File: src/rtl/systolic_ws_ctrl.sv
// Weight-stationary sequencer: loads one weight tile into the systolic array, streams activation
// vectors, and realigns the skewed column sums into a credit-protected show-ahead result FIFO.
module systolic_ws_ctrl #(
    parameter int DATA_WIDTH     = 16,
    parameter int SUM_WIDTH      = 16,
    parameter int SYSTOLIC_WIDTH = 4,
    parameter int ARR_LAT        = SYSTOLIC_WIDTH + 1,
    parameter int FIFO_DEPTH     = 8,
    parameter int CNT_WIDTH      = 16
) (
    input  logic                                 clk,
    input  logic                                 rst,
    input  logic                                 start,
    input  logic                                 reuse_w,
    input  logic [CNT_WIDTH-1:0]                 num_vec,
    input  logic                                 w_valid,
    output logic                                 w_ready,
    input  logic [SYSTOLIC_WIDTH*DATA_WIDTH-1:0] w_data,
    input  logic                                 act_valid,
    output logic                                 act_ready,
    input  logic [SYSTOLIC_WIDTH*DATA_WIDTH-1:0] act_data,
    output logic                                 res_valid,
    input  logic                                 res_ready,
    output logic [SYSTOLIC_WIDTH*SUM_WIDTH-1:0]  res_data,
    output logic                                 busy,
    output logic                                 done,
    output logic                                 arr_mode,
    output logic                                 arr_state,
    output logic [SYSTOLIC_WIDTH*DATA_WIDTH-1:0] arr_a_raw,
    output logic [SYSTOLIC_WIDTH*DATA_WIDTH-1:0] arr_b_raw,
    output logic [SYSTOLIC_WIDTH*DATA_WIDTH-1:0] arr_sum_raw,
    input  logic [SYSTOLIC_WIDTH*SUM_WIDTH-1:0]  arr_sum_out,
    output logic [2:0]                           dbg_state
);

    localparam int N  = SYSTOLIC_WIDTH;
    localparam int P  = ARR_LAT + N - 1;
    localparam int AW = $clog2(FIFO_DEPTH);
    localparam int IW = $clog2(P + 1);
    localparam logic [CNT_WIDTH-1:0] CNT_ONE = 1;
    localparam logic [AW-1:0]        PTR_ONE = 1;
    localparam logic [AW:0]          FC_ONE  = 1;

    typedef enum logic [2:0] {
        S_IDLE    = 3'd0,
        S_LOAD    = 3'd1,
        S_SETTLE  = 3'd2,
        S_COMPUTE = 3'd3,
        S_DRAIN   = 3'd4,
        S_DONE    = 3'd5
    } state_t;

    state_t                 state_q;
    logic [CNT_WIDTH-1:0]   cnt_q;
    logic [CNT_WIDTH-1:0]   num_vec_q;
    logic                   loaded_q;
    logic [P-1:0]           vpipe_q, vpipe_d;
    logic [IW-1:0]          inflight;
    logic                   credit_ok;
    logic                   act_acc;
    logic [AW:0]            fifo_cnt_q;
    logic [AW-1:0]          wr_ptr_q, rd_ptr_q;
    logic [N*SUM_WIDTH-1:0] mem_q [FIFO_DEPTH];
    logic [N*SUM_WIDTH-1:0] wr_data;
    logic                   fifo_wr, fifo_rd;

    // Valid/ready: a transfer happens on a rising edge where both are high; every ready here
    // depends only on registered state, never on the matching valid.
    always_comb begin
        w_ready   = 1'b0;
        act_ready = 1'b0;
        arr_state = 1'b1;
        arr_a_raw = '0;
        arr_b_raw = '0;
        case (state_q)
            // Stays 0 only until the first job so IDLE never shifts resident weights away.
            S_IDLE:   arr_state = loaded_q;
            S_LOAD: begin
                w_ready   = 1'b1;
                arr_state = ~w_valid;
                if (w_valid) arr_b_raw = w_data;
            end
            S_SETTLE: arr_state = 1'b0;
            S_COMPUTE: begin
                act_ready = credit_ok && (cnt_q < num_vec_q);
                if (act_valid && act_ready) arr_a_raw = act_data;
            end
            default: ;
        endcase
    end

    assign act_acc     = act_valid && act_ready;
    assign arr_mode    = 1'b0;
    assign arr_sum_raw = '0;
    assign busy        = (state_q != S_IDLE);
    assign done        = (state_q == S_DONE);
    assign dbg_state   = state_q;

    always_ff @(posedge clk) begin
        if (rst) begin
            state_q   <= S_IDLE;
            cnt_q     <= '0;
            num_vec_q <= '0;
            loaded_q  <= 1'b0;
        end else begin
            case (state_q)
                S_IDLE: if (start) begin
                    num_vec_q <= num_vec;
                    cnt_q     <= '0;
                    loaded_q  <= 1'b1;
                    if (num_vec == '0)  state_q <= S_DONE;
                    else if (reuse_w)   state_q <= S_COMPUTE;
                    else                state_q <= S_LOAD;
                end
                S_LOAD: if (w_valid) begin
                    if (cnt_q == CNT_WIDTH'(N - 1)) begin
                        cnt_q   <= '0;
                        state_q <= S_SETTLE;
                    end else begin
                        cnt_q <= cnt_q + CNT_ONE;
                    end
                end
                S_SETTLE: state_q <= S_COMPUTE;
                S_COMPUTE: if (act_acc) begin
                    cnt_q <= cnt_q + CNT_ONE;
                    if (cnt_q + CNT_ONE == num_vec_q) state_q <= S_DRAIN;
                end
                S_DRAIN: if (vpipe_d == '0) state_q <= S_DONE;
                S_DONE:  state_q <= S_IDLE;
                default: state_q <= S_IDLE;
            endcase
        end
    end

    // One bit per issued slot; the oldest stage lines up with the fully deskewed sums.
    assign vpipe_d = {vpipe_q[P-2:0], act_acc};

    always_ff @(posedge clk) begin
        if (rst) vpipe_q <= '0;
        else     vpipe_q <= vpipe_d;
    end

    always_comb begin
        inflight = '0;
        for (int i = 0; i < P; i++) inflight = inflight + IW'(vpipe_q[i]);
    end

    assign credit_ok = (32'(fifo_cnt_q) + 32'(inflight)) < 32'(FIFO_DEPTH);

    for (genvar j = 0; j < N; j++) begin : g_lane
        if (j == N - 1) begin : g_direct
            assign wr_data[j*SUM_WIDTH +: SUM_WIDTH] = arr_sum_out[j*SUM_WIDTH +: SUM_WIDTH];
        end else begin : g_dly
            localparam int D = N - 1 - j;
            logic [SUM_WIDTH-1:0] d_q [D];
            always_ff @(posedge clk) begin
                if (rst) begin
                    for (int k = 0; k < D; k++) d_q[k] <= '0;
                end else begin
                    d_q[0] <= arr_sum_out[j*SUM_WIDTH +: SUM_WIDTH];
                    for (int k = 1; k < D; k++) d_q[k] <= d_q[k-1];
                end
            end
            assign wr_data[j*SUM_WIDTH +: SUM_WIDTH] = d_q[D-1];
        end
    end

    assign fifo_wr   = vpipe_q[P-1];
    assign res_valid = (fifo_cnt_q != '0);
    assign fifo_rd   = res_valid && res_ready;
    assign res_data  = mem_q[rd_ptr_q];

    always_ff @(posedge clk) begin
        if (fifo_wr) mem_q[wr_ptr_q] <= wr_data;
    end

    always_ff @(posedge clk) begin
        if (rst) begin
            wr_ptr_q   <= '0;
            rd_ptr_q   <= '0;
            fifo_cnt_q <= '0;
        end else begin
            if (fifo_wr) wr_ptr_q <= wr_ptr_q + PTR_ONE;
            if (fifo_rd) rd_ptr_q <= rd_ptr_q + PTR_ONE;
            case ({fifo_wr, fifo_rd})
                2'b10:   fifo_cnt_q <= fifo_cnt_q + FC_ONE;
                2'b01:   fifo_cnt_q <= fifo_cnt_q - FC_ONE;
                default: ;
            endcase
        end
    end

endmodule

File: config.mk
export PLATFORM = asap7
export DESIGN_NAME = systolic_ws_ctrl
export DESIGN_NICKNAME = d
export VERILOG_FILES = /design/src/rtl/systolic_ws_ctrl.sv
export SDC_FILE = /design/constraint.sdc
export NUM_CORES = 1
export LEC_CHECK = 0
export ABC_AREA = 1
export BUFFER_PORTS_ARGS = -buffer_cell BUFx2_ASAP7_75t_R
export CORE_ASPECT_RATIO = 0.6
export CORE_UTILIZATION = 40
export CORNER = TC
export DETAILED_ROUTE_END_ITERATION = 8
export GPL_TIMING_DRIVEN = 0
export PLACE_DENSITY = 0.69
export SYNTH_ARGS = -nofsm -noshare
export SYNTH_HDL_FRONTEND = slang
export SYNTH_SLANG_ARGS = --single-unit
File: constraint.sdc
# times in ps, capacitances in fF
create_clock -name clk -period 590 [get_ports clk]
set_input_delay 118 -clock clk [delete_from_list [all_inputs] [get_ports clk]]
set_output_delay 118 -clock clk [all_outputs]
set_load 1 [all_outputs]
# After elaboration in Yosys (flattened, before gate mapping)
# Memory sizes are Yosys's and may differ from the RTL's. A register that Yosys moved wholly into a read port is not among the register bits.
# Index checks and enable logic that the tools add are counted.
[totals] ff_bits=54 ram_bits=608 output_inout_bits=266 wordCells=99 mem_count=4
[op_classes] addsub=13 n_lt_le_gt_ge=2 eq_ne=15 muxes=36 bitwise_logic=6 n_reduce_logical=15
[memory_table] name="mem_q" depth=8 width=64 read_ports=1 rd_ports_with_merged_regs=1 wr=1 line_no="63" rtl="logic [N*SUM_WIDTH-1:0] mem_q [FIFO_DEPTH];"
[memory_table] name="g_lane[0].g_dly.d_q" depth=3 width=16 read_ports=3 rd_ports_with_merged_regs=0 wr=3 line_no="155" rtl="logic [SUM_WIDTH-1:0] d_q [D];"
[memory_table] name="g_lane[1].g_dly.d_q" depth=2 width=16 read_ports=2 rd_ports_with_merged_regs=0 wr=2 line_no="155"
[memory_table] name="g_lane[2].g_dly.d_q" depth=1 width=16 read_ports=1 rd_ports_with_merged_regs=0 wr=1 line_no="155"
[ops] operator="64-bit 2-to-1 mux" n=4
[ops] operator="16-bit 2-to-1 mux" n=10
[ops] operator="16-bit case mux with 3 select lines" n=1
[ops] operator="3-bit 2-to-1 mux" n=9
[ops] operator="16-bit by 1-bit adder with 16-bit output, second input constant" n=1
[ops] operator="4-bit by 1-bit adder with 4-bit output" n=4
[ops] operator="16-bit == test" n=1
[ops] operator="16-bit by 2-bit == test with 1-bit output, second input constant" n=1
[ops] operator="16-bit logical NOT" n=1
[ops] operator="16-bit < comparator" n=1
[ops] operator="16-bit OR reduction" n=1
[ops] operator="3-bit case mux with 5 select lines" n=1
[ops] operator="2-bit inequality test, second input constant" n=6
[ops] operator="8-bit logical NOT" n=1
[ops] operator="1-bit 2-to-1 mux" n=8
[ops] operator="4-bit case mux with 2 select lines" n=1
[ops] operator="3-bit by 1-bit adder with 3-bit output, second input constant" n=2
[ops] operator="3-bit by 2-bit == test with 1-bit output, second input constant" n=2
[ops] operator="3-bit == test, second input constant" n=2
[ops] operator="6-bit AND reduction" n=1
[ops] operator="3-bit nonzero test" n=2
[ops] operator="4-bit by 4-bit adder with 5-bit output" n=1
[ops] operator="5-bit by 4-bit < comparator with 1-bit output, second input constant" n=1
[ops] operator="1-bit bitwise OR" n=5
[ops] operator="other kinds (17)" n=20

# Depth between registers and ports, before layout
# Gate-level depths: netlist of the first run.
[logic_depth] depth_word=15 depth_mapped=16 ltp_nobuf=15

# Least setup slack after synthesis of the first run
# No wires, ideal clock.
[synth_path] path_kind="reg-to-output" from="register vpipe_q[1]" to="output port arr_a_raw[54]" arrival_time_ps=440.6 t_required_ps=472.0 path_slack_ps=31.4 path_stages_with_launch=13 path_buffers=2 path_cell_list="DFFHQNx1 FAx1 FAx1 XNOR2x2 AO22x1 AO21x1 AOI21x1 INVx1 NAND2x1 NOR2x1 BUFx2 BUFx2 AND3x1"
[synth_via] elab_chain_cells=13
[synth_rtl] element="from (decl)" line_no="57" rtl="logic [P-1:0] vpipe_q, vpipe_d;"
[synth_rtl] element="from (signal assigned)" line_no="140" rtl="else vpipe_q <= vpipe_d;"
[synth_rtl] element="1-bit by 1-bit adder with 2-bit output" line_no="145" rtl="for (int i = 0; i < P; i++) inflight = inflight + IW'(vpipe_q[i]);"
[synth_rtl] element="2-bit by 1-bit adder with 3-bit output" line_no="145"
[synth_rtl] element="3-bit by 1-bit adder with 4-bit output" line_no="145"
[synth_rtl] element="4-bit by 1-bit adder with 4-bit output (4 in series)" line_no="145"
[synth_rtl] element="4-bit by 4-bit adder with 5-bit output" line_no="148" rtl="assign credit_ok = (32'(fifo_cnt_q) + 32'(inflight)) < 32'(FIFO_DEPTH);"
[synth_rtl] element="5-bit by 4-bit < comparator with 1-bit output" line_no="148"
[synth_rtl] element="1-bit logical AND" line_no="85" rtl="act_ready = credit_ok && (cnt_q < num_vec_q);"
[synth_rtl] element="1-bit logical AND" line_no="86" rtl="if (act_valid && act_ready) arr_a_raw = act_data;"
[synth_rtl] element="64-bit 2-to-1 mux" line_no="86"
[synth_rtl] element="64-bit 2-to-1 mux" line_no="75" rtl="case (state_q)"
[synth_rtl] element="to (decl)" line_no="29" rtl="output logic [SYSTOLIC_WIDTH*DATA_WIDTH-1:0] arr_a_raw,"
# No other way between the ends.

# Worst setup path in the final report of the first run
[layout_path] from="register vpipe_q[1]" to="output port arr_a_raw[47]"
# The elaborated chain is that of the path after synthesis.

==> impl_metrics.toml, run 1 <==
[power_and_ir_drop]
p_leak_nw = 483
powerDensity_nw_per_um2 = 8310
peakVddDrop_uv = 3080

[timing]
fin_crit_sh_pct = 114
relSlewSlack_pct = 64.0
setup_violations = 65
fmax_mhz = 1490
fin_crit_ps = 670
hold_slack_ps = 41.6
setup_ws_ps = -80.2
rsz0062_at_grt = "true"
fin_setup_tns_ps = -4821
timing.final.max_slew_violations = 0
hold_violations = 0
clock_skew_ps = 9.24
worst_pin_slew_ps = 115

[die]
start_util_pct = 40.4
rows = 94
pin_count = 481
coreArea_sq_um = 1080
die_h_um = 27.6
dieArea_sq_um = 1230
dieWidth_um = 44.6

[setup_path]
required_ps = 472
setup.worst_path.end_class = "primary output"
crit_fanout = 7
worstSetupPathType = "flip-flop to primary output"
worst_setup_path_start_kind = "flip-flop"
arrival_ps = 552

[detailed_routing]
route.detailed.drc = 0
wl_m2_um = 4560
antenna_left = 0
route.m3.wl_um = 4970
drt_iter0_drc = 804
vias_per_cell = 7.71
wl_per_cell_um = 2.78
dr_wl_m4_um = 1570
vias = 32709
drt_first_pass_iters = 4
routed_wl_um = 11800

[global_routing]
grt_start_max_net_pins = 26
grt_pass1_wl_um = 16800
overflow = 0
first_global_vias = 28476
grt_usage_pct = 11.0

[clock_network]
clockBufferDepth = 3
hold_buffers = 0
cts_htree_levels = 2
insertion_delay_ps = 85
clk_pin_slew_ps = 17
clock-sinks = 665
cts_tree = "done"
numCtsBuffers = 35
cts_root_buffer = "BUFx16f"

[place]
dp.cells = 4166
preCtsSetupSlack_ps = -33.9
dp.final_hpwl_um = 8890
placed_cell_area_sq_um = 476
io_buffers = 415
gp_congestion = 0.785

[finish]
final_layout_size_suffix_gt1_share_pct = 24.8
fillers = 5317
syn2layout_area_growth_pct = 14.3
antenna_cells = 0
final_cells = 4241
finalInstanceArea_sq_um = 499
layout.nets = 4198

[yosys]
synth.yosys.seq_area_share_pct = 44.4
synthArstFlopShare_pct = 0
synth_ff_type = "DFFHQNx1"
synth_top_cell_area_share_pct = 44.4
yosysTopAreaCell = "DFFHQNx1"
yosysMostFrequentCell = "AO21x1"
synth_cell_types = 44
synthCells = 3451
ys_top_cells_by_area = "DFFHQNx1 44%, AO21x1 24%, NOR2x1 12%, BUFx2 5.4%, AND3x1 3.3%"
syn-cell-area_sq_um = 437
synth_warnings = 2
ys_ff_latch = 665
syn_area_per_cell_sq_um = 0.126
ys_top_cells_by_count = "1174 x AO21x1, 665 x DFFHQNx1, 611 x NOR2x1"

[outcome]
outcome = "finished, violations left"
violations = "negative setup slack"

[hold_path]
hold_class = "flip-flop to flip-flop"

[flow_run]
cap_violations = 0
==> cells in the final DEF, fill, tap and decap left out, types with 4 or more instances in the layout <==
| cell | n |
|---|---|
| AND2x2 | 62 |
| AND3x1 | 167 |
| AO21x1 | 1174 |
| AOI21x1 | 24 |
| BUFx10 | 10 |
| BUFx12f | 4 |
| BUFx16f | 5 |
| BUFx2 | 685 |
| BUFx24 | 32 |
| BUFx3 | 58 |
| BUFx4f | 9 |
| BUFx6f | 12 |
| DFFHQNx1 | 665 |
| INVx1 | 129 |
| INVx2 | 6 |
| INVx3 | 4 |
| INVx8 | 4 |
| NAND2x1 | 115 |
| NAND2x2 | 5 |
| NAND3x1 | 10 |
| NAND3x2 | 4 |
| NOR2x1 | 611 |
| NOR2x2 | 6 |
| NOR3x1 | 9 |
| OA211x2 | 7 |
| OA21x2 | 34 |
| OAI21x1 | 11 |
| OR3x1 | 8 |
| OR4x1 | 7 |
| TIELOx1 | 65 |
| XNOR2x2 | 9 |
| XOR2x2 | 22 |
==> sequential cells by signal, summed over array words and instances (netlist names), 3 cells and up, named ones only <==
register / flops
cnt_q: 16
dbg_state: 3
fifo_cnt_q: 4
g_lane.g_dly.d_q: 96
mem_q: 512
num_vec_q: 16
rd_ptr_q: 3
vpipe_q: 8
wr_ptr_q: 3
==> final timing paths <==
path / start / slack [ps] / cells after the start / to
setup / recovery: vpipe_q[1] / -80 / 13 / arr_a_raw[47]
hold reg to reg: g_lane[1].g_dly.d_q[0][5] / 42 / 1 / g_lane[1].g_dly.d_q[0][21]
setup reg to reg: vpipe_q[1] / 65 / 15 / cnt_q[12]
hold / removal: g_lane[1].g_dly.d_q[0][5] / 42 / 1 / g_lane[1].g_dly.d_q[0][21]
==> metal layers <==
layer / track usage [%] / share of wire, %
M5: 3.44 / 4.9
M6: 0 / 0.034
M4: 3.81 / 13
M7: 0.592 / 0.66
M3: 19.6 / 42
M2: 27.1 / 39
==> worst max-delay path, stage by stage, from the launching register on <==
cell	delay, ps
DFFHQNx1	62
FAx1	75
FAx1	67
XNOR2x2	46
AO22x2	27
AO21x1	24
AOI21x1	15
INVx1	12
NAND2x1	17
NOR2x1	22
BUFx6f	30
BUFx6f	26
AND3x1	17
BUFx2	20
==> area by class of cell <==
class	count	area [sq um]	share of cell area, %
Multi-Input combinational cell	2314	212	42.4
Sequential cell	665	194	38.9
Timing Repair Buffer	428	32.3	6.48
Buffer	332	25.7	5.14
Clock buffer	55	18.5	3.71
Tap cell	236	6.88	1.38
Inverter	139	6.36	1.27
Tie cell	65	2.84	0.570
Clock inverter	7	0.831	0.167
==> through the flow <==
stage	utilization (%)	power [mW]
5_1_grt	46.1	4.25
3_5_place_dp	44.1	2.99
2_1_floorplan	-	2.63
6_report	46.1	4.15
3_3_place_gp	44.1	2.98
4_1_cts	46.1	4.15
==> logic make-up (layout without fill, tap and decap cells) <==
group           count (synthesis)  count (layout)  synth area share (%)
xor+xnor                       35              35                  1.30
other cells                     1              65                0.0100
fa+ha+maj                       6               6                 0.230
flops                         665             665                  44.4
compound gates               1262            1262                  25.8
buf+inv                       471             961                  7.11
simple gates                 1011            1011                  21.1
==> timing repair <==
action                     4_1_cts  5_1_grt
setup buffers                    7        3
pin swaps                        7        6
setup endpoints to repair       65       65
gates cloned                     2        2
resized for setup               53       33
==> report_power, final <==
group	switching (mW)	internal (mW)	total, mW
Combinational	0.804	0.683	1.49
Sequential	0.0571	1.42	1.48
Clock	0.476	0.704	1.18
Total	1.34	2.81	4.15
No activity file was read; power rests on OpenSTA's default activity.
==> run 2: changes to the inputs <==
--- a/config.mk
+++ b/config.mk
@@ -8,11 +8,11 @@
 export ABC_AREA = 1
 export BUFFER_PORTS_ARGS = -buffer_cell BUFx2_ASAP7_75t_R
 export CORE_ASPECT_RATIO = 0.6
-export CORE_UTILIZATION = 40
+export CORE_UTILIZATION = 33
 export CORNER = TC
 export DETAILED_ROUTE_END_ITERATION = 8
 export GPL_TIMING_DRIVEN = 0
-export PLACE_DENSITY = 0.69
+export PLACE_DENSITY = 0.61
 export SYNTH_ARGS = -nofsm -noshare
 export SYNTH_HDL_FRONTEND = slang
 export SYNTH_SLANG_ARGS = --single-unit
==> impl_metrics.toml, run 2 (same netlist as run 1, synthesis figures left out) <==
[outcome]
outcome = "finished, violations left"
violations = "negative setup slack"

[setup_path]
worstSetupPathType = "flip-flop to primary output"
cp_slowest_stage_delay_ps = 71
required_ps = 472
crit_slowest_cell = "FAx1"
setup.worst_path.end_class = "primary output"
reg2reg_from = "vpipe_q[1]"
r2r_slack_ps = 76
cp_top_family = "adder cells"
cp_cell_sequence = "FAx1 -> FAx1 -> XNOR2x2 -> AO22x1 -> AO21x1 -> AOI21x1 -> INVx1 -> NAND2x1 -> NOR2x1 -> BUFx3 -> BUFx6f -> BUFx6f -> AND3x1 -> BUFx3"
path_buf_inv = 5
arrival_ps = 561
startpoint = "vpipe_q[1]"
worst_setup_path_start_kind = "flip-flop"
crit_fanout = 4

[detailed_routing]
route.m3.wl_um = 5150
drt_first_pass_iters = 4
routed_wl_um = 12200
wl_per_cell_um = 2.87
route.detailed.drc = 0
antenna_left = 0
drt_iter0_drc = 784
vias_per_cell = 7.62
dr_wl_m4_um = 1270
vias = 32488
wl_m2_um = 5180

[power_and_ir_drop]
p_comb_share_pct = 36.4
p_seq_share_pct = 36.2
powerDensity_nw_per_um2 = 8230
power.switching_mw = 1.35
sw_frac_of_total_pct = 32.9
p_clk_share_pct = 27.4
p_leak_nw = 478
peakVddDrop_uv = 3030
intPower_mw = 2.75
power.total_mw = 4.10

[timing]
setup_violations = 65
fin_crit_ps = 679
relSlewSlack_pct = 62.0
clock_skew_ps = 10.5
hold_violations = 0
setup_ws_ps = -88.6
worst_pin_slew_ps = 122
timing.final.max_slew_violations = 0
fin_crit_sh_pct = 115
rsz0062_at_grt = "true"
fmax_mhz = 1470

[die]
pin_count = 481
coreArea_sq_um = 1320
dieWidth_um = 49.0
start_util_pct = 33.1
dieArea_sq_um = 1480
rows = 104
die_h_um = 30.2

[place]
gp_congestion = 0.687
io_buffers = 415
dp.final_hpwl_um = 9170

[finish]
final_cell_mix = "1174 x AO21x1, 713 x BUFx2, 665 x DFFHQNx1, 611 x NOR2x1, 166 x AND3x1"
top_register = "mem_q"
fillers = 6283
layout.nets = 4195
final_layout_size_suffix_gt1_share_pct = 24.8
post-route-util_pct = 37.8
top_regs = "mem_q: 512 flops, g_lane.g_dly.d_q: 96 flops"
largest_register_ffs = 512
register_area_sq_um = 194
antenna_cells = 0
syn2layout_area_growth_pct = 14.1
multi_input_area_sq_um = 212
final_common_cell = "AO21x1"

[clock_network]
insertion_delay_ps = 89
cts_tree = "done"
clock-sinks = 665
cts_htree_levels = 2
numCtsBuffers = 34
cts_root_buffer = "BUFx16f"
clk_pin_slew_ps = 19
clockBufferDepth = 3
hold_buffers = 0

[flow_run]
cap_violations = 0

[global_routing]
grt_pass1_wl_um = 17300
first_global_vias = 28462
overflow = 0
grt_start_max_net_pins = 28
grt_usage_pct = 9.60

[hold_path]
hold_class = "flip-flop to flip-flop"
hp-start = "g_lane[1].g_dly.d_q[0][9]"
==> run 2: final cells by class <==
| class | count | share of cell area, % |
|---|---|---|
| multi-input cells | 2314 | 42.5 |
| flip-flops and latches | 665 | 38.9 |
| repair buffers | 426 | 6.39 |
| plain buffers | 332 | 5.10 |
| clock buffers | 48 | 3.35 |
| well taps | 261 | 1.53 |
| inverters | 139 | 1.28 |
| tie cells | 65 | 0.571 |
| clock inverters | 14 | 0.343 |
==> run 2: path summary, 6_finish.rpt <==
check,endpoint,cells past startpoint
setup / recovery,arr_a_raw[1],14
hold / removal,g_lane[1].g_dly.d_q[0][25],1
setup reg to reg,cnt_q[3],14
hold reg to reg,g_lane[1].g_dly.d_q[0][25],1
==> run 2: worst reg2reg max path, stage by stage, from the launching register on <==
cell and delay (ps):
DFFHQNx1 62, FAx1 71, FAx1 67, XNOR2x2 46, AO22x1 27, AO21x1 24
AOI21x1 15, BUFx3 20, NOR2x1 18, NAND3x2 30, NAND2x2 18, NAND2x2 25
BUFx6f 31, OA21x2 23, OA21x2 21
==> run 2: what timing repair did <==
item | CTS | global route
endpoints found under the setup margin | 65 | 65
pin swaps | 7 | 6
setup buffers | 7 | 1
cloned | 3 | 0
resized for setup | 46 | 7
==> run 2: per-stage QoR <==
stage          setup WS [ps]  std cells  area, sq um  hold WS, ps  TNS [ps]
2_1_floorplan           31.4       3515          439         48.9         0
3_3_place_gp           -58.7       4191          477         49.1     -2328
3_5_place_dp           -57.1       4191          477         49.2     -2186
4_1_cts                 -105       4263          498         38.9     -6398
5_1_grt                 -118       4264          498         41.5     -7242
6_report               -88.6       4264          498         43.5     -5238
==> run 2: power groups by stage <==
stage          registers [mW]  logic [mW]  clock network, mW
2_1_floorplan            1.52        1.11                  0
3_3_place_gp             1.53        1.47                  0
3_5_place_dp             1.53        1.47                  0
4_1_cts                  1.48        1.49               1.13
5_1_grt                  1.48        1.56               1.17
6_report                 1.48        1.49               1.12
==> run 2: routing by layer <==
layer	vias to the layer above	share of wire (%)	track usage, %
M5	20	4.7	2.95
M4	406	10	2.49
M7	-	0.42	0.323
M6	16	0.033	0
M2	17363	42	24.6
M1	12376	-	-
M3	2307	42	17.0
==> run 3: changes to the inputs <==
--- a/config.mk
+++ b/config.mk
@@ -6,6 +6,7 @@
 export NUM_CORES = 1
 export LEC_CHECK = 0
 export ABC_AREA = 1
+export ABC_CLOCK_PERIOD_IN_PS = 590
 export BUFFER_PORTS_ARGS = -buffer_cell BUFx2_ASAP7_75t_R
 export CORE_ASPECT_RATIO = 0.6
 export CORE_UTILIZATION = 33
@@ -13,6 +14,7 @@
 export DETAILED_ROUTE_END_ITERATION = 8
 export GPL_TIMING_DRIVEN = 0
 export PLACE_DENSITY = 0.61
+export SETUP_SLACK_MARGIN = 30.0
 export SYNTH_ARGS = -nofsm -noshare
 export SYNTH_HDL_FRONTEND = slang
 export SYNTH_SLANG_ARGS = --single-unit
==> constraint.sdc (replaced) <==
# times in ps, capacitances in fF
create_clock -name clk -period 590 [get_ports clk]
set_input_delay 118 -clock clk [delete_from_list [all_inputs] [get_ports clk]]
set_output_delay 118 -clock clk [all_outputs]
set_load 5 [all_outputs]
==> impl_metrics.toml, run 3 (same netlist as run 1, synthesis figures left out) <==
[outcome]
outcome = "finished, violations left"
violations = "negative setup slack"

[detailed_routing]
routed_wl_um = 11600
vias = 32051
vias_per_cell = 7.51
route.detailed.drc = 0
wl_per_cell_um = 2.71
drt_iter0_drc = 640
antenna_left = 0
drt_first_pass_iters = 4

[finish]
largest_register_ffs = 512
syn2layout_area_growth_pct = 15.2
final_common_cell = "AO21x1"
final_cell_mix = "1174 x AO21x1, 673 x BUFx2, 665 x DFFHQNx1, 610 x NOR2x1, 128 x INVx1"
top_register = "mem_q"
layout.nets = 4202
final_layout_size_suffix_gt1_share_pct = 26.1
top_regs = "mem_q: 512 flops, g_lane.g_dly.d_q: 96 flops"
post-route-util_pct = 38.2
finalInstanceArea_sq_um = 503
antenna_cells = 0
final_cells = 4268

[global_routing]
overflow = 0
grt_pass1_wl_um = 16700
grt_start_max_net_pins = 27
grt_usage_pct = 9.10
first_global_vias = 28544

[flow_run]
cap_violations = 0

[timing]
fin_crit_sh_pct = 116
hold_slack_ps = 42.8
clock_skew_ps = 7.92
worst_pin_slew_ps = 130
fin_crit_ps = 685
rsz0062_at_grt = "true"
setup_ws_ps = -94.8
fin_setup_tns_ps = -5869
relSlewSlack_pct = 59.5
setup_violations = 65
fmax_mhz = 1460
timing.final.max_slew_violations = 0
hold_violations = 0

[power_and_ir_drop]
p_leak_nw = 495
power.total_mw = 4.27
power.switching_mw = 1.50
intPower_mw = 2.76
p_clk_share_pct = 26.1
powerDensity_nw_per_um2 = 8480
peakVddDrop_uv = 3110
p_comb_share_pct = 39.2
sw_frac_of_total_pct = 35.2
p_seq_share_pct = 34.7

[clock_network]
insertion_delay_ps = 87
cts_tree = "done"
numCtsBuffers = 34
hold_buffers = 0
clockBufferDepth = 3
cts_htree_levels = 2
clock-sinks = 665
cts_root_buffer = "BUFx16f"
clk_pin_slew_ps = 20

[die]
pin_count = 481
coreArea_sq_um = 1320
start_util_pct = 33.1
dieWidth_um = 49.0
die_h_um = 30.2
rows = 104
dieArea_sq_um = 1480

[place]
preCtsSetupSlack_ps = -43.4
dp.cells = 4191
io_buffers = 415
placed_cell_area_sq_um = 478
dp.final_hpwl_um = 8700
gp_congestion = 0.629

[hold_path]
hold_class = "flip-flop to flip-flop"
hp-start = "g_lane[0].g_dly.d_q[0][1]"

[setup_path]
worstSetupPathType = "flip-flop to primary output"
cp_slowest_stage_delay_ps = 79
cp_cell_sequence = "FAx1 -> FAx1 -> BUFx3 -> XNOR2x2 -> AO22x1 -> AO21x1 -> AOI21x1 -> INVx1 -> NAND2x1 -> NOR2x2 -> BUFx6f -> BUFx6f -> AND3x2 -> BUFx6f"
critPathMostFrequentCell = "BUFx6f"
crit_slowest_cell = "FAx1"
reg2reg_from = "vpipe_q[0]"
crit_fanout = 5
startpoint = "vpipe_q[0]"
required_ps = 472
setup.worst_path.end_class = "primary output"
worst_setup_path_start_kind = "flip-flop"
arrival_ps = 567
-- run 3: cell types whose count changed in the layout (fill, tap and decap cells not counted), sizes merged --
| cell | change |
|---|---|
| INV | -7 |
| BUF | +11 |
-- run 3: repair_timing --
action	4_1_cts	5_1_grt
setup buffers	10	2
gates cloned	6	0
resized for setup	197	1
pin swaps	5	5
setup endpoints to repair	65	65
-- run 3: worst max-delay path: cells and delay by family (launching register included) --
| family | cells | cell delay (ps) |
|---|---|---|
| AO/OA/AOI/OAI | 3 | 67 |
| XOR/XNOR | 1 | 27 |
| adder cells (fa/ha/maj) | 2 | 146 |
| buffers and inverters | 5 | 109 |
| flip-flops | 1 | 62 |
| AND/OR/NAND/NOR | 3 | 64 |
-- run 3: power groups by stage --
stage | Combinational [mW] | Clock, mW | Sequential (mW)
2_1_floorplan | 1.30 | 0 | 1.52
4_1_cts | 1.68 | 1.12 | 1.48
6_report | 1.67 | 1.11 | 1.48
5_1_grt | 1.74 | 1.16 | 1.48
3_5_place_dp | 1.65 | 0 | 1.53
3_3_place_gp | 1.64 | 0 | 1.53
-- run 3: final timing paths --
check             cells past startpoint                    endpoint  slack (ps)
setup reg to reg                     16                    cnt_q[3]          47
setup / recovery                     14               arr_a_raw[17]         -95
hold reg to reg                       1  g_lane[0].g_dly.d_q[0][17]          43
hold / removal                        1  g_lane[0].g_dly.d_q[0][17]          43
-- run 3: layer usage --
| layer | global-route usage (%) | up-vias | wire length [um] |
|---|---|---|---|
| M7 | 0 | - | 0 |
| M6 | 0 | 0 | 0 |
| M5 | 2.13 | 0 | 445 |
| M4 | 2.55 | 402 | 1150 |
| M3 | 16.2 | 2051 | 4910 |
| M2 | 23.8 | 17211 | 5060 |
| M1 | - | 12387 | - |
-- run 3: final cells by class --
type                       instances  area, sq um
clock buffer                      52         16.9
inverter                         139         6.37
sequential                       665          194
buffer                           332         25.8
fill                            6238          815
tap                              261         7.61
clock inverter                     7         1.15
tie                               65         2.84
timing repair buffer             433         36.0
multi-input combinational       2314          212
